File: src/rtl/scope_pkg.sv
`default_nettype none
// ============================================================================
//  Module      : scope_pkg
//  Description : Shared widths, depth and readout state encoding for the
//                capture RAM read path.
//  Revision    : 1.0  initial release
// ============================================================================
package scope_pkg;

    localparam int c_addr_width = 9;
    localparam int c_data_width = 8;
    localparam int c_depth      = 512;

    // Readout sequencer states
    localparam logic [1:0] c_st_idle  = 2'd0;
    localparam logic [1:0] c_st_run   = 2'd1;
    localparam logic [1:0] c_st_flush = 2'd2;
    localparam logic [1:0] c_st_done  = 2'd3;

endpackage : scope_pkg
`default_nettype wire

File: src/rtl/skid_fifo2.sv
`default_nettype none
// ============================================================================
//  Module      : skid_fifo2
//  Description : Two-entry register FIFO with valid/ready on both sides and
//                an occupancy count. A push into a full FIFO is accepted when
//                the head is popped on the same cycle.
//  Revision    : 1.0  initial release
// ============================================================================
module skid_fifo2
    import scope_pkg::*;
#(
    parameter int WIDTH = c_data_width
) (
    input  logic             clk,
    input  logic             rst_n,
    input  logic             i_in_valid,
    output logic             o_in_ready,
    input  logic [WIDTH-1:0] i_in_data,
    output logic             o_out_valid,
    input  logic             i_out_ready,
    output logic [WIDTH-1:0] o_out_data,
    output logic [1:0]       o_count
);

    logic [WIDTH-1:0] r_mem [2];
    logic             r_wr_ptr;
    logic             r_rd_ptr;
    logic [1:0]       r_count;
    logic             w_push;
    logic             w_pop;

    assign o_in_ready  = (r_count != 2'd2) || i_out_ready;
    assign o_out_valid = (r_count != 2'd0);
    assign o_out_data  = r_mem[r_rd_ptr];
    assign o_count     = r_count;
    assign w_push      = i_in_valid && o_in_ready;
    assign w_pop       = o_out_valid && i_out_ready;

    // Storage: write the tail slot on every accepted push
    always_ff @(posedge clk or negedge rst_n) begin
        if (!rst_n) begin
            r_mem[0] <= '0;
            r_mem[1] <= '0;
        end else if (w_push) begin
            r_mem[r_wr_ptr] <= i_in_data;
        end
    end

    // Pointers and occupancy
    always_ff @(posedge clk or negedge rst_n) begin
        if (!rst_n) begin
            r_wr_ptr <= 1'b0;
            r_rd_ptr <= 1'b0;
            r_count  <= 2'd0;
        end else begin
            if (w_push) r_wr_ptr <= ~r_wr_ptr;
            if (w_pop)  r_rd_ptr <= ~r_rd_ptr;
            case ({w_push, w_pop})
                2'b10:   r_count <= r_count + 2'd1;
                2'b01:   r_count <= r_count - 2'd1;
                default: r_count <= r_count;
            endcase
        end
    end

endmodule : skid_fifo2
`default_nettype wire

File: src/rtl/wave_reader.sv
`default_nettype none
// ============================================================================
//  Module      : wave_reader
//  Description : Readout sequencer for the capture RAM. Freezes acquisition,
//                reads every stored sample oldest-first starting pretrig
//                samples before the trigger, and streams them out over
//                valid/ready before releasing acquisition.
//  Revision    : 1.0  initial release
// ============================================================================
module wave_reader
    import scope_pkg::*;
#(
    parameter int ADDR_WIDTH = c_addr_width,
    parameter int DATA_WIDTH = c_data_width
) (
    input  logic                  clock,
    input  logic                  reset_n,
    input  logic                  start,
    input  logic [ADDR_WIDTH-1:0] trig_addr,
    input  logic [ADDR_WIDTH-1:0] pretrig,
    output logic                  hold,
    output logic                  busy,
    output logic                  done,
    output logic [ADDR_WIDTH-1:0] rdaddress,
    input  logic [DATA_WIDTH-1:0] q,
    output logic [DATA_WIDTH-1:0] out_data,
    output logic                  out_valid,
    input  logic                  out_ready,
    output logic                  out_last
);

    localparam logic [ADDR_WIDTH-1:0] c_addr_one = {{(ADDR_WIDTH-1){1'b0}}, 1'b1};

    logic [1:0]            r_state;
    logic                  r_hold;
    logic [ADDR_WIDTH-1:0] r_rdaddress;
    logic [ADDR_WIDTH-1:0] r_issue_cnt;
    logic [ADDR_WIDTH-1:0] r_out_cnt;
    logic                  r_inflight;

    logic [1:0]            w_fifo_count;
    logic                  w_fifo_valid;
    logic                  w_fifo_in_ready;
    logic                  w_xfer;
    logic [2:0]            w_pending;
    logic                  w_issue;

    // The RAM registers the address, so read data arrives exactly one cycle
    // after issue; r_inflight marks that cycle and pushes q into the FIFO.
    skid_fifo2 #(
        .WIDTH (DATA_WIDTH)
    ) u_fifo (
        .clk         (clock),
        .rst_n       (reset_n),
        .i_in_valid  (r_inflight),
        .o_in_ready  (w_fifo_in_ready),
        .i_in_data   (q),
        .o_out_valid (w_fifo_valid),
        .i_out_ready (out_ready),
        .o_out_data  (out_data),
        .o_count     (w_fifo_count)
    );

    assign w_xfer    = w_fifo_valid && out_ready;
    // Slots committed after this edge: the landing read plus what the FIFO
    // still holds once this cycle's transfer (if any) leaves.
    assign w_pending = {2'b00, r_inflight} + {1'b0, w_fifo_count} - {2'b00, w_xfer};
    // The in_ready term is implied by the credit check; kept as a safety guard.
    assign w_issue   = (r_state == c_st_run) && (w_pending < 3'd2) && w_fifo_in_ready;

    assign hold      = r_hold;
    assign busy      = (r_state != c_st_idle);
    assign done      = (r_state == c_st_done);
    assign rdaddress = r_rdaddress;
    assign out_valid = w_fifo_valid;
    assign out_last  = w_fifo_valid && (&r_out_cnt);

    // Sequencer FSM with read address generator and issue counter
    always_ff @(posedge clock or negedge reset_n) begin
        if (!reset_n) begin
            r_state     <= c_st_idle;
            r_hold      <= 1'b0;
            r_rdaddress <= '0;
            r_issue_cnt <= '0;
        end else begin
            case (r_state)
                c_st_idle: begin
                    if (start) begin
                        r_rdaddress <= trig_addr - pretrig;
                        r_issue_cnt <= '0;
                        r_hold      <= 1'b1;
                        r_state     <= c_st_run;
                    end
                end
                c_st_run: begin
                    if (w_issue) begin
                        r_rdaddress <= r_rdaddress + c_addr_one;
                        r_issue_cnt <= r_issue_cnt + c_addr_one;
                        if (&r_issue_cnt) r_state <= c_st_flush;
                    end
                end
                c_st_flush: begin
                    if (w_xfer && out_last) r_state <= c_st_done;
                end
                default: begin
                    r_hold  <= 1'b0;
                    r_state <= c_st_idle;
                end
            endcase
        end
    end

    // Read-in-flight marker and delivered-sample counter
    always_ff @(posedge clock or negedge reset_n) begin
        if (!reset_n) begin
            r_inflight <= 1'b0;
            r_out_cnt  <= '0;
        end else begin
            r_inflight <= w_issue;
            if ((r_state == c_st_idle) && start) r_out_cnt <= '0;
            else if (w_xfer)                     r_out_cnt <= r_out_cnt + c_addr_one;
        end
    end

endmodule : wave_reader
`default_nettype wire

File: config.mk
export PLATFORM = asap7
export DESIGN_NAME = wave_reader
export DESIGN_NICKNAME = d
export VERILOG_FILES = /design/src/rtl/scope_pkg.sv /design/src/rtl/skid_fifo2.sv /design/src/rtl/wave_reader.sv
export SDC_FILE = /design/constraint.sdc
export NUM_CORES = 1
export LEC_CHECK = 0
export ABC_AREA = 1
export CORE_ASPECT_RATIO = 1.4
export CORE_MARGIN = 1.2
export CORE_UTILIZATION = 37
export CORNER = TC
export DETAILED_ROUTE_END_ITERATION = 8
export DONT_BUFFER_PORTS = 1
export GPL_TIMING_DRIVEN = 0
export SLEW_MARGIN = 5
export SYNTH_ARGS = -nofsm -noshare
export SYNTH_HDL_FRONTEND = slang
export SYNTH_SLANG_ARGS = --single-unit
File: constraint.sdc
# times in ps, capacitances in fF
create_clock -name clock -period 323 [get_ports clock]
set_input_delay 48.45 -clock clock [delete_from_list [all_inputs] [get_ports clock]]
set_output_delay 48.45 -clock clock [all_outputs]
set_load 5 [all_outputs]
File: asap7_excerpts/config.mk
# From asap7/config.mk (excerpt)
# A value set with ?= is a default, which the design's own settings replace.
export DONT_USE_CELLS          = *x1p*_ASAP7* *xp*_ASAP7*
export DONT_USE_CELLS          += SDF* ICG*
export IO_PLACER_H             ?= M4
export IO_PLACER_V             ?= M5
export MIN_ROUTING_LAYER       ?= M2
export MIN_CLK_ROUTING_LAYER   ?= M4
export MAX_ROUTING_LAYER       ?= M7
File: asap7_excerpts/tech.lef
# From asap7/lef/asap7_tech_1x_201209.lef (excerpt)
LAYER M1
  TYPE ROUTING ;
  DIRECTION VERTICAL ;
  PITCH 0.036 ;
  WIDTH 0.018 ;
END M1
LAYER M2
  TYPE ROUTING ;
  DIRECTION HORIZONTAL ;
  WIDTH 0.018 ;
  PITCH 0.045 0.036 ;
END M2
LAYER M3
  TYPE ROUTING ;
  DIRECTION VERTICAL ;
  PITCH 0.036 ;
  WIDTH 0.018 ;
END M3
LAYER M4
  TYPE ROUTING ;
  DIRECTION HORIZONTAL ;
  PITCH 0.048 ;
  WIDTH 0.024 ;
END M4
LAYER M5
  TYPE ROUTING ;
  DIRECTION VERTICAL ;
  PITCH 0.048 ;
  WIDTH 0.024 ;
END M5
LAYER M6
  TYPE ROUTING ;
  DIRECTION HORIZONTAL ;
  PITCH 0.064 ;
  WIDTH 0.032 ;
END M6
LAYER M7
  TYPE ROUTING ;
  DIRECTION VERTICAL ;
  PITCH 0.064 ;
  WIDTH 0.032 ;
  TYPE ROUTING ;
  DIRECTION VERTICAL ;
END M7
# From asap7/lef/asap7sc7p5t_28_R_1x_220121a.lef (excerpt)
SITE asap7sc7p5t
  CLASS CORE ;
  SIZE 0.054 BY 0.270 ;
END asap7sc7p5t
File: asap7_excerpts/setRC.tcl
# From asap7/setRC.tcl (excerpt)
# Resistance in kohm and capacitance in fF, per um of wire. Final timing uses extracted values instead.
set_layer_rc -layer M2 -resistance 4.62311E-02 -capacitance 1.84542E-01
set_layer_rc -layer M3 -resistance 3.63251E-02 -capacitance 1.53955E-01
set_layer_rc -layer M4 -resistance 2.03083E-02 -capacitance 1.89434E-01
set_layer_rc -layer M5 -resistance 1.93005E-02 -capacitance 1.71593E-01
set_layer_rc -layer M6 -resistance 1.18619E-02 -capacitance 1.76146E-01
set_layer_rc -layer M7 -resistance 1.25311E-02 -capacitance 1.47030E-01
set_wire_rc -signal -resistance 3.23151E-02 -capacitance 1.73323E-01
set_wire_rc -clock -resistance 5.13971E-02 -capacitance 1.44549E-01
File: asap7_excerpts/cells.lib
/* Parts of the Liberty data used for synthesis and timing (excerpt, values as in the source).
   Cells: for some kinds of gate, the type with the most total area after synthesis of run 1. It
   also covers part of the worst setup path after synthesis of run 1. Some of that path's arcs have
   their delay table, with only the index points near the path's slews and loads. All files have the
   units and conditions of the first. Other cells, attributes and tables are omitted. */
/* asap7/lib/NLDM/asap7sc7p5t_AO_RVT_TT_nldm_211120.lib.gz */
library (asap7sc7p5t_AO_RVT_TT_nldm_211120) {
  delay_model : table_lookup;
  capacitive_load_unit (1,ff);
  leakage_power_unit : "1pW";
  time_unit : "1ps";
  voltage_unit : "1V";
  input_threshold_pct_fall : 50;
  input_threshold_pct_rise : 50;
  nom_temperature : 25;
  nom_voltage : 0.7;
  output_threshold_pct_fall : 50;
  output_threshold_pct_rise : 50;
  slew_lower_threshold_pct_fall : 10;
  slew_lower_threshold_pct_rise : 10;
  slew_upper_threshold_pct_fall : 90;
  slew_upper_threshold_pct_rise : 90;
  operating_conditions (PVT_0P7V_25C) {
    process : 1;
    temperature : 25;
    voltage : 0.7;
  }
  cell (AO21x1_ASAP7_75t_R) {
    area : 0.08748;
    leakage_power () {
      value : 121.333;
    }
    pin (Y) {
      direction : output;
      function : "(A1 * A2) + (B)";
    }
    pin (A1) {
      direction : input;
      capacitance : 0.556025;
    }
    pin (A2) {
      direction : input;
      capacitance : 0.57002;
    }
    pin (B) {
      direction : input;
      capacitance : 0.570737;
    }
  }
}
/* asap7/lib/NLDM/asap7sc7p5t_INVBUF_RVT_TT_nldm_220122.lib.gz */
library (asap7sc7p5t_INVBUF_RVT_TT_nldm_211120) {
  lu_table_template (delay_template_7x7_x1) {
    variable_1 : input_net_transition;
    variable_2 : total_output_net_capacitance;
  }
  cell (INVx1_ASAP7_75t_R) {
    area : 0.04374;
    leakage_power () {
      value : 51.1588;
    }
    pin (Y) {
      direction : output;
      function : "!A";
    }
    pin (A) {
      direction : input;
      capacitance : 0.619928;
    }
  }
  cell (INVx2_ASAP7_75t_R) {
    area : 0.05832;
    pin (Y) {
      direction : output;
      function : "!A";
      timing () {
        related_pin : "A";
        timing_sense : negative_unate;
        timing_type : combinational;
        cell_fall (delay_template_7x7_x1) {
          index_1 ("20, 40, 80");
          index_2 ("1.44, 2.88");
          values ( \
            "9.59509, 12.9774", \
            "12.5998, 17.2747", \
            "16.4394, 22.9061" \
          );
        }
      }
    }
    pin (A) {
      direction : input;
      capacitance : 1.19281;
    }
  }
}
/* asap7/lib/NLDM/asap7sc7p5t_OA_RVT_TT_nldm_211120.lib.gz */
library (asap7sc7p5t_OA_RVT_TT_nldm_211120) {
  lu_table_template (delay_template_7x7_x1) {
    variable_1 : input_net_transition;
    variable_2 : total_output_net_capacitance;
  }
  cell (OAI21x1_ASAP7_75t_R) {
    area : 0.11664;
    pin (Y) {
      direction : output;
      function : "(!A1 * !A2) + (!B)";
      timing () {
        related_pin : "A2";
        timing_sense : negative_unate;
        timing_type : combinational;
        cell_fall (delay_template_7x7_x1) {
          index_1 ("20, 40");
          index_2 ("0.72, 1.44, 2.88");
          values ( \
            "11.1191, 13.4981, 17.8524", \
            "14.0621, 16.9359, 21.9755" \
          );
        }
      }
    }
    pin (A1) {
      direction : input;
      capacitance : 1.1124;
    }
    pin (A2) {
      direction : input;
      capacitance : 0.952497;
    }
    pin (B) {
      direction : input;
      capacitance : 1.25069;
    }
  }
}
/* asap7/lib/NLDM/asap7sc7p5t_SEQ_RVT_TT_nldm_220123.lib */
library (asap7sc7p5t_SEQ_RVT_TT_nldm_220123) {
  lu_table_template (delay_template_7x7) {
    variable_1 : input_net_transition;
    variable_2 : total_output_net_capacitance;
  }
  cell (DFFASRHQNx1_ASAP7_75t_R) {
    area : 0.37908;
    leakage_power () {
      value : 288.555;
    }
    pin (QN) {
      direction : output;
      function : "IQN";
      timing () {
        related_pin : "CLK";
        timing_sense : non_unate;
        timing_type : rising_edge;
        cell_fall (delay_template_7x7) {
          index_1 ("5, 10");
          index_2 ("1.44, 2.88, 5.76, 11.52");
          values ( \
            "58.133, 67.2161, 80.6453, 102.26", \
            "59.8579, 68.9454, 82.3745, 103.994" \
          );
        }
      }
    }
    pin (CLK) {
      direction : input;
      capacitance : 0.462899;
    }
    pin (D) {
      direction : input;
      capacitance : 0.561679;
    }
    pin (RESETN) {
      direction : input;
      capacitance : 0.73979;
    }
    pin (SETN) {
      direction : input;
      capacitance : 1.07945;
    }
    ff (IQN,IQNN) {
      clear : "!SETN";
      clocked_on : "CLK";
      next_state : "!D";
      preset : "!RESETN";
    }
  }
}
/* asap7/lib/NLDM/asap7sc7p5t_SIMPLE_RVT_TT_nldm_211120.lib.gz */
library (asap7sc7p5t_SIMPLE_RVT_TT_nldm_211120) {
  lu_table_template (delay_template_7x7_x1) {
    variable_1 : input_net_transition;
    variable_2 : total_output_net_capacitance;
  }
  cell (NOR2x1_ASAP7_75t_R) {
    area : 0.08748;
    leakage_power () {
      value : 82.0628;
    }
    pin (Y) {
      direction : output;
      function : "(!A * !B)";
    }
    pin (A) {
      direction : input;
      capacitance : 1.00136;
    }
    pin (B) {
      direction : input;
      capacitance : 1.01718;
    }
  }
  cell (NOR2x2_ASAP7_75t_R) {
    area : 0.1458;
    pin (Y) {
      direction : output;
      function : "(!A * !B)";
      timing () {
        related_pin : "B";
        timing_sense : negative_unate;
        timing_type : combinational;
        cell_rise (delay_template_7x7_x1) {
          index_1 ("10, 20, 40");
          index_2 ("1.44, 2.88");
          values ( \
            "9.89096, 12.8734", \
            "12.4282, 16.01", \
            "15.8227, 20.4957" \
          );
        }
      }
    }
    pin (A) {
      direction : input;
      capacitance : 1.93079;
    }
    pin (B) {
      direction : input;
      capacitance : 2.05083;
    }
  }
}
Cells and area after synthesis of run 1, for the excerpt's cell types
{ "synth_cells_by_type": {"columns": ["cell", "count", "total_area_um2"], "rows": [
  ["DFFASRHQNx1", 51, 19.333],
  ["NOR2x1", 47, 4.112],
  ["AO21x1", 40, 3.499],
  ["INVx1", 65, 2.843],
  ["OAI21x1", 18, 2.100],
  ["NOR2x2", 4, 0.583],
  ["INVx2", 5, 0.292],
  ["types not in the excerpt (30)", 142, 16.009],
  ["all cells", 372, 48.770]
]} }

Worst setup path after synthesis of run 1, arc by arc
OpenSTA, ideal clock, no wires.
{ "synth_path_start": {"path_kind": "reg-to-reg", "launch_clk_at_ps": 0.0} }
{ "synth_arcs": {"columns": ["cell", "arc", "edges", "in_slew_ps", "load_fF", "cell_delay_ps"], "rows": [
  ["DFFASRHQNx1", "CLK->QN", "rise->fall", 0.0, 4.72, 74.1],
  ["NAND2x2", "B->Y", "fall->rise", 49.8, 7.54, 36.7],
  ["NAND2x2", "B->Y", "rise->fall", 45.9, 4.98, 22.6],
  ["NOR2x2", "A->Y", "fall->rise", 27.1, 2.77, 17.7],
  ["INVx2", "A->Y", "rise->fall", 20.2, 2.58, 12.3],
  ["NOR2x2", "B->Y", "fall->rise", 13.2, 2.20, 12.4],
  ["AND4x1", "A->Y", "rise->rise", 15.7, 2.18, 36.8],
  ["OAI21x1", "A2->Y", "rise->fall", 27.2, 0.96, 13.0],
  ["AOI21x1", "A2->Y", "fall->rise", 21.6, 0.56, 13.7]
]} }
{ "synth_capture": {"arrival_ps": 239.1, "t_required_ps": 297.2, "setup_slack_ps": 58.0} }

==> flow_results.xml, run 1 <==
<?xml version="1.0" encoding="UTF-8"?>
<metrics>
  <group name="layout">
    <metric name="design.final.nets" unit="">473</metric>
    <metric name="antenna_cells" unit="">0</metric>
    <metric name="drive_above_1_share" unit="%">19.6</metric>
    <metric name="finish.instance_area" unit="sq um">55.9</metric>
    <metric name="final_util" unit="%">43.9</metric>
    <metric name="area_growth_syn_to_layout" unit="%">14.5</metric>
    <metric name="fillers" unit="">665</metric>
  </group>
  <group name="clocking">
    <metric name="clk_pin_slew_worst_paths" unit="ps">29</metric>
    <metric name="cts_max_path_buffers" unit="">2</metric>
    <metric name="tritoncts_num_sinks" unit="">51</metric>
    <metric name="cts.root.buffer_cell" unit="">BUFx4_ASAP7_75t_R</metric>
    <metric name="total_clock_buffers_created_by_cts" unit="">5</metric>
    <metric name="htree_levels" unit="">2</metric>
    <metric name="clk-insertion-delay-late" unit="ps">59</metric>
    <metric name="cts_tree" unit="">built</metric>
  </group>
  <group name="floorplan">
    <metric name="coreArea" unit="sq um">127</metric>
    <metric name="initial_core_util" unit="%">38.4</metric>
    <metric name="core.rowCount" unit="">49</metric>
    <metric name="io_pins" unit="">52</metric>
    <metric name="vert_die_dim" unit="um">16.0</metric>
    <metric name="fp.dieW" unit="um">12.1</metric>
    <metric name="area_enclosed_by_the_die_boundary" unit="sq um">193</metric>
  </group>
  <group name="sta">
    <metric name="clock.fmax" unit="MHz">3200</metric>
    <metric name="timing.final.crit_period" unit="ps">312</metric>
    <metric name="setup_repair_after_global_routing_missed_its_margin" unit="">no</metric>
    <metric name="fin_worst_skew" unit="ps">4.40</metric>
    <metric name="slew-limit-headroom" unit="%">28.3</metric>
    <metric name="worstMarginPinSlew" unit="ps">229</metric>
    <metric name="final-max-slew-violation-count" unit="">0</metric>
    <metric name="tns" unit="ps">0</metric>
    <metric name="final.period_utilization" unit="%">96.7</metric>
    <metric name="report.final.hold_viol_count" unit="">0</metric>
    <metric name="setup_viol" unit="">0</metric>
  </group>
  <group name="routing">
    <metric name="detail_route.drc_violations" unit="">0</metric>
    <metric name="dr.first_iter.drc_count" unit="">41</metric>
    <metric name="avgRoutedWirePerCell" unit="um">1.59</metric>
    <metric name="vias_per_cell" unit="">5.72</metric>
    <metric name="drt-pass1-iter-count" unit="">3</metric>
    <metric name="route.antenna.remaining_nets" unit="">0</metric>
    <metric name="route.vias.total" unit="">3096</metric>
    <metric name="wl_m4" unit="um">72</metric>
    <metric name="route.m3.wl" unit="um">476</metric>
    <metric name="detail_route.wirelength.m2" unit="um">283</metric>
    <metric name="detail_route.wirelength" unit="um">858</metric>
  </group>
  <group name="worst_setup_path">
    <metric name="critPathMaxFanout" unit="">2</metric>
    <metric name="cp.required" unit="ps">275</metric>
    <metric name="critical_path.endpoint_type" unit="">output port</metric>
    <metric name="critical_path_arrival" unit="ps">264</metric>
    <metric name="critical_path_class" unit="">register to output port</metric>
    <metric name="setup_crit_start_kind" unit="">register</metric>
  </group>
  <group name="synth">
    <metric name="ys_seq_elements" unit="">51</metric>
    <metric name="most_frequent_cell_after_synthesis" unit="">INVx1_ASAP7_75t_R</metric>
    <metric name="synth_warnings" unit="">1</metric>
    <metric name="synth.avg_cell_area" unit="sq um">0.131</metric>
    <metric name="synth_area_leader_cell" unit="">DFFASRHQNx1_ASAP7_75t_R</metric>
    <metric name="commonest_register_cell_after_synthesis" unit="">DFFASRHQNx1_ASAP7_75t_R</metric>
    <metric name="synth_cells" unit="">372</metric>
    <metric name="ys_types" unit="">37</metric>
    <metric name="synthesized_cell_area" unit="sq um">48.8</metric>
    <metric name="proportion_of_netlist_area_held_by_the_largest_area_contributor" unit="%">39.6</metric>
    <metric name="sequential_area_share_after_synthesis" unit="%">39.6</metric>
    <metric name="synthTopCellsByArea" unit="">DFFASRHQNx1_ASAP7_75t_R (40%), NOR2x1_ASAP7_75t_R (8.4%), AO21x1_ASAP7_75t_R (7.2%)</metric>
    <metric name="asyncSetResetFlopFracSynth" unit="%">100</metric>
    <metric name="synth.cells.most_frequent" unit="">INVx1_ASAP7_75t_R (65), DFFASRHQNx1_ASAP7_75t_R (51), NOR2x1_ASAP7_75t_R (47), AO21x1_ASAP7_75t_R (40), NAND2x1_ASAP7_75t_R (31)</metric>
  </group>
  <group name="placement">
    <metric name="dp_hpwl" unit="um">664</metric>
    <metric name="placement.io_buffers" unit="">0</metric>
    <metric name="gp_congestion" unit="">0.542</metric>
    <metric name="detailed_place.area" unit="sq um">53.8</metric>
  </group>
  <group name="outcome">
    <metric name="run_status" unit="">finished clean</metric>
  </group>
  <group name="grt">
    <metric name="remaining_global_route_overflow" unit="">0</metric>
    <metric name="grt_max_degree" unit="">52</metric>
    <metric name="globalRoutem3Util" unit="%">12.8</metric>
    <metric name="vias_in_the_first_global_route" unit="">3209</metric>
    <metric name="grtUsageTotal" unit="%">5.61</metric>
    <metric name="first_pass_grt_wire_length" unit="mm">1.46</metric>
    <metric name="global_route.peak_usage_layer" unit="">M3</metric>
    <metric name="global_route_m2_usage" unit="%">10.3</metric>
    <metric name="gr-usage-m4" unit="%">2.23</metric>
  </group>
  <group name="power_and_ir_drop">
    <metric name="power_density" unit="nW/um^2">19600</metric>
    <metric name="ir_worst_vdd" unit="uV">4490</metric>
    <metric name="leakage" unit="uW">0.0336</metric>
  </group>
  <group name="flow_run">
    <metric name="max_cap_violations" unit="">0</metric>
  </group>
  <group name="min_path">
    <metric name="min_path_type" unit="">primary input to register</metric>
  </group>
</metrics>
critical path, cell delays in order (launching register included):
cell                     delay, ps
DFFASRHQNx1_ASAP7_75t_R         68
NOR2x1_ASAP7_75t_R              21
NAND2x1_ASAP7_75t_R             19
INVx1_ASAP7_75t_R               16
AND4x1_ASAP7_75t_R              33
AND5x2_ASAP7_75t_R              47
flip-flops by register name (all words and copies together) (netlist names):
| signal | count |
|---|---|
| u_fifo.r_wr_ptr | 1 |
| hold | 1 |
| u_fifo.o_count | 2 |
| r_inflight | 1 |
| r_out_cnt | 9 |
| u_fifo.r_mem | 16 |
| r_issue_cnt | 9 |
| r_state | 2 |
| u_fifo.r_rd_ptr | 1 |
| rdaddress | 9 |
repair_timing:
action                                  in CTS  in global routing
setup buffers                                2                  1
pin swaps                                    0                  1
endpoints found under the setup margin       1                  1
hold endpoints to repair                    68                  0
gates resized for setup                      1                  0
hold buffers                                10                  0
cell type report:
class	count	area (sq um)	area share [%]
clock inverters	1	0.0875	0.157
clock buffers	7	0.787	1.41
well taps	98	2.86	5.12
plain buffers	8	0.860	1.54
repair buffers	13	0.991	1.77
multi-input cells	242	25.6	45.8
tie cells	51	2.23	3.99
inverters	70	3.13	5.61
flip-flops and latches	51	19.3	34.6
logic make-up (layout without fill, tap and decap cells):
family | after synthesis | count (layout) | share of synthesized area, %
XOR/XNOR | 11 | 11 | 3.62
other | 1 | 51 | 0.0897
adder cells (fa/ha/maj) | 1 | 1 | 0.419
AO/OA/AOI/OAI | 103 | 103 | 22.5
flip-flops | 51 | 51 | 39.6
AND/OR/NAND/NOR | 127 | 127 | 25.5
buffers and inverters | 78 | 99 | 8.19
power breakdown:
part | leakage, uW | internal (uW) | switching [uW] | total [uW]
clock network | 0.00107 | 45.7 | 60.6 | 106
registers | 0.00848 | 278 | 69.8 | 348
logic | 0.0240 | 248 | 392 | 640
final timing paths:
check                                   from                to  slack (ps)  depth (start not counted)
setup reg to reg           u_fifo.o_count[0]        r_state[0]          39                          8
setup / recovery                r_out_cnt[1]          out_last          11                          5
min in group asynchronous            reset_n      r_out_cnt[7]          31                          1
hold reg to reg                 rdaddress[2]      rdaddress[2]          58                          1
hold / removal                  trig_addr[0]      rdaddress[0]           7                          3
max in group asynchronous            reset_n  u_fifo.r_mem[11]         245                          1
per-layer routing:
metal  vias up  share of wire (%)
M6           0                  0
M1        1265                  -
M2        1692                 33
M5           2                3.0
M4          26                8.4
M3         111                 55
M7           -                  0
layout by cell type (no fill, tap or decap), types with 2 or more instances in the layout:
| cell | Yosys | final |
|---|---|---|
| NOR2x2_ASAP7_75t_R | 4 | 4 |
| TIEHIx1_ASAP7_75t_R | 1 | 51 |
| DFFASRHQNx1_ASAP7_75t_R | 51 | 51 |
| AOI22x1_ASAP7_75t_R | 2 | 2 |
| OA21x2_ASAP7_75t_R | 11 | 11 |
| NAND2x2_ASAP7_75t_R | 5 | 5 |
| NOR2x1_ASAP7_75t_R | 47 | 47 |
| AOI21x1_ASAP7_75t_R | 23 | 23 |
| BUFx3_ASAP7_75t_R | 1 | 4 |
| INVx2_ASAP7_75t_R | 5 | 5 |
| OR3x1_ASAP7_75t_R | 4 | 4 |
| AO21x1_ASAP7_75t_R | 40 | 40 |
| BUFx4_ASAP7_75t_R | 0 | 5 |
| OR2x2_ASAP7_75t_R | 2 | 2 |
| AO22x2_ASAP7_75t_R | 2 | 2 |
| NAND3x1_ASAP7_75t_R | 2 | 2 |
| INVx1_ASAP7_75t_R | 65 | 65 |
| BUFx2_ASAP7_75t_R | 3 | 14 |
| XOR2x2_ASAP7_75t_R | 10 | 10 |
| AO21x2_ASAP7_75t_R | 2 | 2 |
| BUFx6f_ASAP7_75t_R | 3 | 3 |
| AND2x2_ASAP7_75t_R | 11 | 11 |
| NAND2x1_ASAP7_75t_R | 31 | 31 |
| AOI211x1_ASAP7_75t_R | 2 | 2 |
| AND4x1_ASAP7_75t_R | 2 | 2 |
| AND3x1_ASAP7_75t_R | 14 | 14 |
| OAI21x1_ASAP7_75t_R | 18 | 18 |
per-stage QoR:
step	power [uW]	cells	worst slack, ps	hold slack [ps]
floorplan	925	422	58.0	27.3
global placement	980	520	41.5	28.6
detailed placement	986	520	37.0	28.3
CTS	1100	540	7.88	5.52
global route	1140	541	1.76	3.96
finish	1090	541	10.6	6.83
Note: power is estimated with default switching activity, not from simulation.
==> run 2, diff against run 1 <==
--- a/config.mk
+++ b/config.mk
@@ -6,6 +6,7 @@
 export NUM_CORES = 1
 export LEC_CHECK = 0
 export ABC_AREA = 1
+export CAP_MARGIN = 10
 export CORE_ASPECT_RATIO = 1.4
 export CORE_MARGIN = 1.2
 export CORE_UTILIZATION = 37
@@ -13,6 +14,7 @@
 export DETAILED_ROUTE_END_ITERATION = 8
 export DONT_BUFFER_PORTS = 1
 export GPL_TIMING_DRIVEN = 0
+export PLACE_DENSITY = 0.55
 export SLEW_MARGIN = 5
 export SYNTH_ARGS = -nofsm -noshare
 export SYNTH_HDL_FRONTEND = slang
==> run 2 against run 1 <==
Global-route usage shrank 0.055 points; clock power down 10%; wire length down 0.93%; sequential power about the same; utilization down 0.10 points; hold slack worse by 0.82 ps; maximum frequency up 1.7%; sequential cell count stayed put; non-clock buffer count unchanged; critical path type unchanged.
==> flow_results.xml, run 2 (synthesis results as in run 1) <==
<?xml version="1.0" encoding="UTF-8"?>
<metrics>
  <group name="worst_setup_path">
    <metric name="path_cells" unit="">NOR2x1 &gt; NAND2x1 &gt; INVx1 &gt; AND4x1 &gt; AND5x2</metric>
    <metric name="cp.required" unit="ps">275</metric>
    <metric name="critical_path_arrival" unit="ps">259</metric>
    <metric name="crit-reg2reg-launch" unit="">u_fifo.o_count[0]</metric>
    <metric name="critical_path_class" unit="">register to output port</metric>
    <metric name="crit_start" unit="">r_out_cnt[1]</metric>
    <metric name="critPathBufInv" unit="">1</metric>
    <metric name="setup_crit_start_kind" unit="">register</metric>
    <metric name="critical_path.endpoint_type" unit="">output port</metric>
    <metric name="regToRegSetupSlack" unit="ps">39</metric>
    <metric name="critPathTopFamily" unit="">simple AND/OR/NAND/NOR gates</metric>
    <metric name="critPathMaxFanout" unit="">2</metric>
    <metric name="worst_path_largest_cell_delay" unit="ps">69</metric>
    <metric name="critical_path_cell_count" unit="">5</metric>
    <metric name="r2r.worst_path.cells" unit="">8</metric>
    <metric name="timing.critical_path.slowest_stage_cell" unit="">DFFASRHQNx1_ASAP7_75t_R</metric>
  </group>
  <group name="clocking">
    <metric name="clk_pin_slew_worst_paths" unit="ps">30</metric>
    <metric name="htree_levels" unit="">2</metric>
    <metric name="cts.root.buffer_cell" unit="">BUFx4_ASAP7_75t_R</metric>
    <metric name="clk-insertion-delay-late" unit="ps">59</metric>
    <metric name="cts_max_path_buffers" unit="">2</metric>
    <metric name="cts_tree" unit="">built</metric>
    <metric name="total_clock_buffers_created_by_cts" unit="">5</metric>
    <metric name="tritoncts_num_sinks" unit="">51</metric>
  </group>
  <group name="routing">
    <metric name="detail_route.wirelength" unit="um">850</metric>
    <metric name="route.antenna.remaining_nets" unit="">0</metric>
    <metric name="route.vias.total" unit="">3107</metric>
    <metric name="detail_route.drc_violations" unit="">0</metric>
    <metric name="drt-pass1-iter-count" unit="">4</metric>
    <metric name="dr.first_iter.drc_count" unit="">42</metric>
    <metric name="avgRoutedWirePerCell" unit="um">1.57</metric>
    <metric name="vias_per_cell" unit="">5.74</metric>
  </group>
  <group name="grt">
    <metric name="first_pass_grt_wire_length" unit="mm">1.43</metric>
    <metric name="grt_max_degree" unit="">52</metric>
    <metric name="remaining_global_route_overflow" unit="">0</metric>
    <metric name="grtUsageTotal" unit="%">5.56</metric>
    <metric name="vias_in_the_first_global_route" unit="">3191</metric>
  </group>
  <group name="power_and_ir_drop">
    <metric name="leakage" unit="uW">0.0333</metric>
    <metric name="power_frac_comb" unit="%">59.0</metric>
    <metric name="power_frac_clock" unit="%">8.8</metric>
    <metric name="power_density" unit="nW/um^2">19400</metric>
    <metric name="power_switching" unit="uW">523</metric>
    <metric name="totalPowerFinal" unit="uW">1080</metric>
    <metric name="power_switching_share" unit="%">48.3</metric>
    <metric name="sequential_share_of_power" unit="%">32.2</metric>
    <metric name="power_report.internal_total" unit="uW">559</metric>
    <metric name="ir_worst_vdd" unit="uV">5450</metric>
  </group>
  <group name="floorplan">
    <metric name="initial_core_util" unit="%">38.4</metric>
    <metric name="fp.dieW" unit="um">12.1</metric>
    <metric name="coreArea" unit="sq um">127</metric>
    <metric name="vert_die_dim" unit="um">16.0</metric>
    <metric name="io_pins" unit="">52</metric>
    <metric name="core.rowCount" unit="">49</metric>
    <metric name="area_enclosed_by_the_die_boundary" unit="sq um">193</metric>
  </group>
  <group name="min_path">
    <metric name="hold-path-cell-count" unit="">2</metric>
    <metric name="hold_path_startpoint" unit="">q[5]</metric>
    <metric name="min_path_type" unit="">primary input to register</metric>
  </group>
  <group name="layout">
    <metric name="commonest_non_fill_non_tap_cells_in_the_layout" unit="">INVx1_ASAP7_75t_R (65), DFFASRHQNx1_ASAP7_75t_R (51), TIEHIx1_ASAP7_75t_R (51)</metric>
    <metric name="area_growth_syn_to_layout" unit="%">14.3</metric>
    <metric name="max_flop_register" unit="">u_fifo.r_mem</metric>
    <metric name="antenna_cells" unit="">0</metric>
    <metric name="area.sequential" unit="sq um">19.3</metric>
    <metric name="layout_commonest_cell" unit="">INVx1_ASAP7_75t_R</metric>
    <metric name="drive_above_1_share" unit="%">19.6</metric>
    <metric name="design.final.nets" unit="">473</metric>
    <metric name="largest_reg_flops" unit="">16</metric>
    <metric name="fillers" unit="">698</metric>
    <metric name="multi_input_comb_area" unit="sq um">25.6</metric>
    <metric name="final_util" unit="%">43.8</metric>
  </group>
  <group name="placement">
    <metric name="gp_congestion" unit="">0.521</metric>
    <metric name="placement.io_buffers" unit="">0</metric>
    <metric name="dp_hpwl" unit="um">666</metric>
  </group>
  <group name="sta">
    <metric name="setup_viol" unit="">0</metric>
    <metric name="final.period_utilization" unit="%">95.1</metric>
    <metric name="tns" unit="ps">0</metric>
    <metric name="timing.final.crit_period" unit="ps">307</metric>
    <metric name="report.final.hold_viol_count" unit="">0</metric>
    <metric name="final-max-slew-violation-count" unit="">0</metric>
    <metric name="slew-limit-headroom" unit="%">28.6</metric>
    <metric name="worstMarginPinSlew" unit="ps">228</metric>
    <metric name="clock.fmax" unit="MHz">3260</metric>
    <metric name="fin_worst_skew" unit="ps">4.38</metric>
    <metric name="setup_repair_after_global_routing_missed_its_margin" unit="">no</metric>
  </group>
  <group name="flow_run">
    <metric name="max_cap_violations" unit="">0</metric>
  </group>
  <group name="outcome">
    <metric name="run_status" unit="">finished clean</metric>
  </group>
</metrics>
-- run 2: area by class of cell --
type	count	area share [%]
Sequential cell	51	34.7
Clock buffer	5	0.916
Multi-Input combinational cell	242	45.9
Tap cell	98	5.13
Tie cell	51	4.00
Timing Repair Buffer	13	1.78
Inverter	70	5.63
Clock inverter	3	0.419
Buffer	8	1.54
-- run 2: worst reg2reg max path, stage delays in order (launching register included) --
cell and delay (ps):
DFFASRHQNx1_ASAP7_75t_R 85, NAND2x2_ASAP7_75t_R 41, NAND2x2_ASAP7_75t_R 25, NOR2x2_ASAP7_75t_R 19
INVx2_ASAP7_75t_R 13, NOR2x2_ASAP7_75t_R 14, AND4x1_ASAP7_75t_R 39, OAI21x1_ASAP7_75t_R 15
AOI21x1_ASAP7_75t_R 15
-- run 2: per-layer routing --
metal  global-route usage [%]  wire [um]
M7                          0          0
M6                          0          0
M2                       9.69        268
M4                       2.07         72
M5                       2.02         36
M3                       12.9        473
-- run 2: repair_timing --
item,CTS,global route
pin swaps,0,2
hold endpoints to repair,68,0
gates resized for setup,1,0
hold buffers,10,0
setup buffers,1,2
setup endpoints to repair,1,1
-- run 2: worst paths after layout --
path | to
min in group asynchronous | r_out_cnt[7]
max | out_last
max in group asynchronous | u_fifo.r_mem[6]
max reg2reg | r_state[0]
min | u_fifo.r_mem[5]
min reg2reg | rdaddress[2]
-- run 2: power by group through the flow --
stage          combinational [uW]  sequential (uW)  clock, uW
6_report                      638              349       95.1
4_1_cts                       642              350       98.7
5_1_grt                       676              355        104
3_3_place_gp                  627              354          0
2_1_floorplan                 576              349          0
3_5_place_dp                  629              356          0
-- run 2: through the flow --
step / worst slack (ps) / instance area (sq um) / hold slack [ps] / cells
detailed placement: 39.0 / 53.8 / 28.6 / 520
CTS: 1.19 / 55.5 / 4.38 / 539
floorplan: 58.0 / 51.0 / 27.3 / 422
global placement: 39.7 / 53.8 / 28.7 / 520
global route: 2.30 / 55.7 / 2.01 / 541
finish: 15.9 / 55.7 / 6.02 / 541
==> run 3, diff against run 2 <==
--- a/config.mk
+++ b/config.mk
@@ -9,12 +9,13 @@
 export CAP_MARGIN = 10
 export CORE_ASPECT_RATIO = 1.4
 export CORE_MARGIN = 1.2
-export CORE_UTILIZATION = 37
+export CORE_UTILIZATION = 63
 export CORNER = TC
 export DETAILED_ROUTE_END_ITERATION = 8
 export DONT_BUFFER_PORTS = 1
 export GPL_TIMING_DRIVEN = 0
-export PLACE_DENSITY = 0.55
+export PLACE_DENSITY = 0.82
+export REMOVE_ABC_BUFFERS = 1
 export SLEW_MARGIN = 5
 export SYNTH_ARGS = -nofsm -noshare
 export SYNTH_HDL_FRONTEND = slang
==> run 3 against run 2 <==
Setup slack got worse by 8.7 ps; non-clock buffer count rose by 7; sequential cell count did not move; critical path depth did not move; largest power group unchanged; clock-buffer cell count did not move; die area fell by 35%; sequential power barely moved.
==> flow_results.xml, run 3 (synthesis results as in run 1) <==
<?xml version="1.0" encoding="UTF-8"?>
<metrics>
  <group name="outcome">
    <metric name="run_status" unit="">finished clean</metric>
  </group>
  <group name="sta">
    <metric name="report.final.hold_viol_count" unit="">0</metric>
    <metric name="clock.fmax" unit="MHz">3170</metric>
    <metric name="setup_repair_after_global_routing_missed_its_margin" unit="">yes</metric>
    <metric name="fin_worst_skew" unit="ps">6.55</metric>
    <metric name="setup_viol" unit="">0</metric>
    <metric name="timing.final.crit_period" unit="ps">316</metric>
    <metric name="slew-limit-headroom" unit="%">30.8</metric>
    <metric name="worstMarginPinSlew" unit="ps">221</metric>
    <metric name="final_critical_path_setup_slack" unit="ps">7.18</metric>
    <metric name="final.period_utilization" unit="%">97.8</metric>
    <metric name="final-max-slew-violation-count" unit="">0</metric>
  </group>
  <group name="power_and_ir_drop">
    <metric name="power_switching_share" unit="%">49.4</metric>
    <metric name="totalPowerFinal" unit="uW">1060</metric>
    <metric name="power_density" unit="nW/um^2">19100</metric>
    <metric name="power_switching" unit="uW">523</metric>
    <metric name="sequential_share_of_power" unit="%">32.8</metric>
    <metric name="ir_worst_vdd" unit="uV">5240</metric>
    <metric name="power_frac_comb" unit="%">59.5</metric>
    <metric name="power_report.internal_total" unit="uW">537</metric>
    <metric name="power_frac_clock" unit="%">7.6</metric>
    <metric name="leakage" unit="uW">0.0333</metric>
  </group>
  <group name="flow_run">
    <metric name="max_cap_violations" unit="">0</metric>
  </group>
  <group name="routing">
    <metric name="detail_route.drc_violations" unit="">0</metric>
    <metric name="avgRoutedWirePerCell" unit="um">1.53</metric>
    <metric name="drt-pass1-iter-count" unit="">4</metric>
    <metric name="vias_per_cell" unit="">6.13</metric>
    <metric name="dr.first_iter.drc_count" unit="">52</metric>
    <metric name="route.antenna.remaining_nets" unit="">0</metric>
    <metric name="route.vias.total" unit="">3232</metric>
    <metric name="detail_route.wirelength" unit="um">804</metric>
  </group>
  <group name="clocking">
    <metric name="clk-insertion-delay-late" unit="ps">60</metric>
    <metric name="cts.root.buffer_cell" unit="">BUFx2_ASAP7_75t_R</metric>
    <metric name="htree_levels" unit="">2</metric>
    <metric name="tritoncts_num_sinks" unit="">51</metric>
    <metric name="cts_max_path_buffers" unit="">2</metric>
    <metric name="cts_tree" unit="">built</metric>
    <metric name="total_clock_buffers_created_by_cts" unit="">5</metric>
    <metric name="clk_pin_slew_worst_paths" unit="ps">47</metric>
  </group>
  <group name="layout">
    <metric name="commonest_non_fill_non_tap_cells_in_the_layout" unit="">INVx1_ASAP7_75t_R (64), DFFASRHQNx1_ASAP7_75t_R (51), TIEHIx1_ASAP7_75t_R (51)</metric>
    <metric name="area_growth_syn_to_layout" unit="%">13.7</metric>
    <metric name="max_flop_register" unit="">u_fifo.r_mem</metric>
    <metric name="layout_commonest_cell" unit="">INVx1_ASAP7_75t_R</metric>
    <metric name="drive_above_1_share" unit="%">21.3</metric>
    <metric name="design.final.nets" unit="">481</metric>
    <metric name="largest_reg_flops" unit="">16</metric>
    <metric name="antenna_cells" unit="">0</metric>
  </group>
  <group name="floorplan">
    <metric name="core.rowCount" unit="">38</metric>
    <metric name="io_pins" unit="">52</metric>
    <metric name="initial_core_util" unit="%">64.7</metric>
    <metric name="area_enclosed_by_the_die_boundary" unit="sq um">126</metric>
    <metric name="vert_die_dim" unit="um">12.8</metric>
    <metric name="fp.dieW" unit="um">9.84</metric>
    <metric name="coreArea" unit="sq um">75.3</metric>
  </group>
  <group name="worst_setup_path">
    <metric name="regToRegSetupSlack" unit="ps">12</metric>
    <metric name="cp.required" unit="ps">275</metric>
    <metric name="critPathMaxFanout" unit="">2</metric>
    <metric name="critical_path_arrival" unit="ps">267</metric>
    <metric name="critical_path.endpoint_type" unit="">output port</metric>
    <metric name="critical_path_class" unit="">register to output port</metric>
    <metric name="setup_crit_start_kind" unit="">register</metric>
  </group>
  <group name="placement">
    <metric name="dp_hpwl" unit="um">602</metric>
    <metric name="gp_congestion" unit="">0.585</metric>
    <metric name="dpl_worst_slack" unit="ps">-43.5</metric>
    <metric name="placement.io_buffers" unit="">0</metric>
  </group>
  <group name="grt">
    <metric name="remaining_global_route_overflow" unit="">0</metric>
    <metric name="grtUsageTotal" unit="%">8.02</metric>
    <metric name="vias_in_the_first_global_route" unit="">3166</metric>
    <metric name="first_pass_grt_wire_length" unit="mm">1.35</metric>
    <metric name="grt_max_degree" unit="">52</metric>
  </group>
  <group name="min_path">
    <metric name="min_path_type" unit="">primary input to register</metric>
  </group>
</metrics>
run 3: cell types whose count changed in the layout (fill, tap and decap cells not counted):
cell / before / now
BUFx3_ASAP7_75t_R: 4 / 6
NOR2x1_ASAP7_75t_R: 47 / 46
INVx1_ASAP7_75t_R: 65 / 64
INVx2_ASAP7_75t_R: 5 / 6
NAND2x1_ASAP7_75t_R: 31 / 32
BUFx4f_ASAP7_75t_R: 1 / 0
BUFx4_ASAP7_75t_R: 5 / 0
BUFx2_ASAP7_75t_R: 13 / 26
BUFx6f_ASAP7_75t_R: 3 / 1
NOR2x2_ASAP7_75t_R: 4 / 5
run 3: cell type report:
| class | count | area (sq um) |
|---|---|---|
| tie cells | 51 | 2.23 |
| flip-flops and latches | 51 | 19.3 |
| multi-input cells | 243 | 25.7 |
| fillers | 399 | 19.9 |
| well taps | 76 | 2.22 |
| inverters | 70 | 3.15 |
| clock buffers | 5 | 0.365 |
| repair buffers | 28 | 2.20 |
| clock inverters | 3 | 0.233 |
run 3: path summary, 6_finish.rpt:
path                                  end  cells after the start              start
max                              out_last                      5       r_out_cnt[1]
min                          rdaddress[0]                      3         pretrig[0]
max reg2reg                r_issue_cnt[8]                      7  u_fifo.o_count[0]
min reg2reg                  rdaddress[2]                      1       rdaddress[2]
max in group asynchronous    rdaddress[8]                      1            reset_n
min in group asynchronous  r_issue_cnt[8]                      1            reset_n
run 3: power groups by stage:
stage                     logic, uW  registers [uW]  clock network [uW]
final                           631             348                81.0
after global routing            664             354                87.1
after CTS                       608             361                82.4
after detailed placement        584             368                   0
after global placement          577             366                   0
after floorplan                 538             359                   0
run 3: through the flow:
stage	TNS [ps]	hold slack, ps	cells	area (sq um)	utilization [%]
2_1_floorplan	-5.76	27.3	414	50.1	-
6_report	0	5.12	527	55.4	73.6
3_3_place_gp	-453	28.5	490	52.3	69.4
4_1_cts	0	0.261	513	54.3	72.1
5_1_grt	-2.89	1.26	527	55.4	73.6
3_5_place_dp	-447	28.4	490	52.3	69.4
run 3: routing by layer:
metal  wire, um  GRT usage [%]  vias to the layer above
M7            0              0                        -
M6            0              0                        0
M5           40           3.19                        0
M4           69           2.71                       36
M3          448           18.8                      152
M2          245           14.0                     1762
M1            -              -                     1282
run 3: critical path, stage by stage (launching register included):
cell                     delay (ps)
DFFASRHQNx1_ASAP7_75t_R          74
NOR2x1_ASAP7_75t_R               21
NAND2x1_ASAP7_75t_R              19
INVx1_ASAP7_75t_R                16
AND4x1_ASAP7_75t_R               33
AND5x2_ASAP7_75t_R               43
run 3: what timing repair did:
item / 4_1_cts / 5_1_grt
hold buffers: 11 / 10
gates cloned: 1 / 0
setup buffers: 3 / 4
setup endpoints to repair: 17 / 8
pin swaps: 2 / 2
gates resized for setup: 3 / 0
hold endpoints to repair: 68 / 16
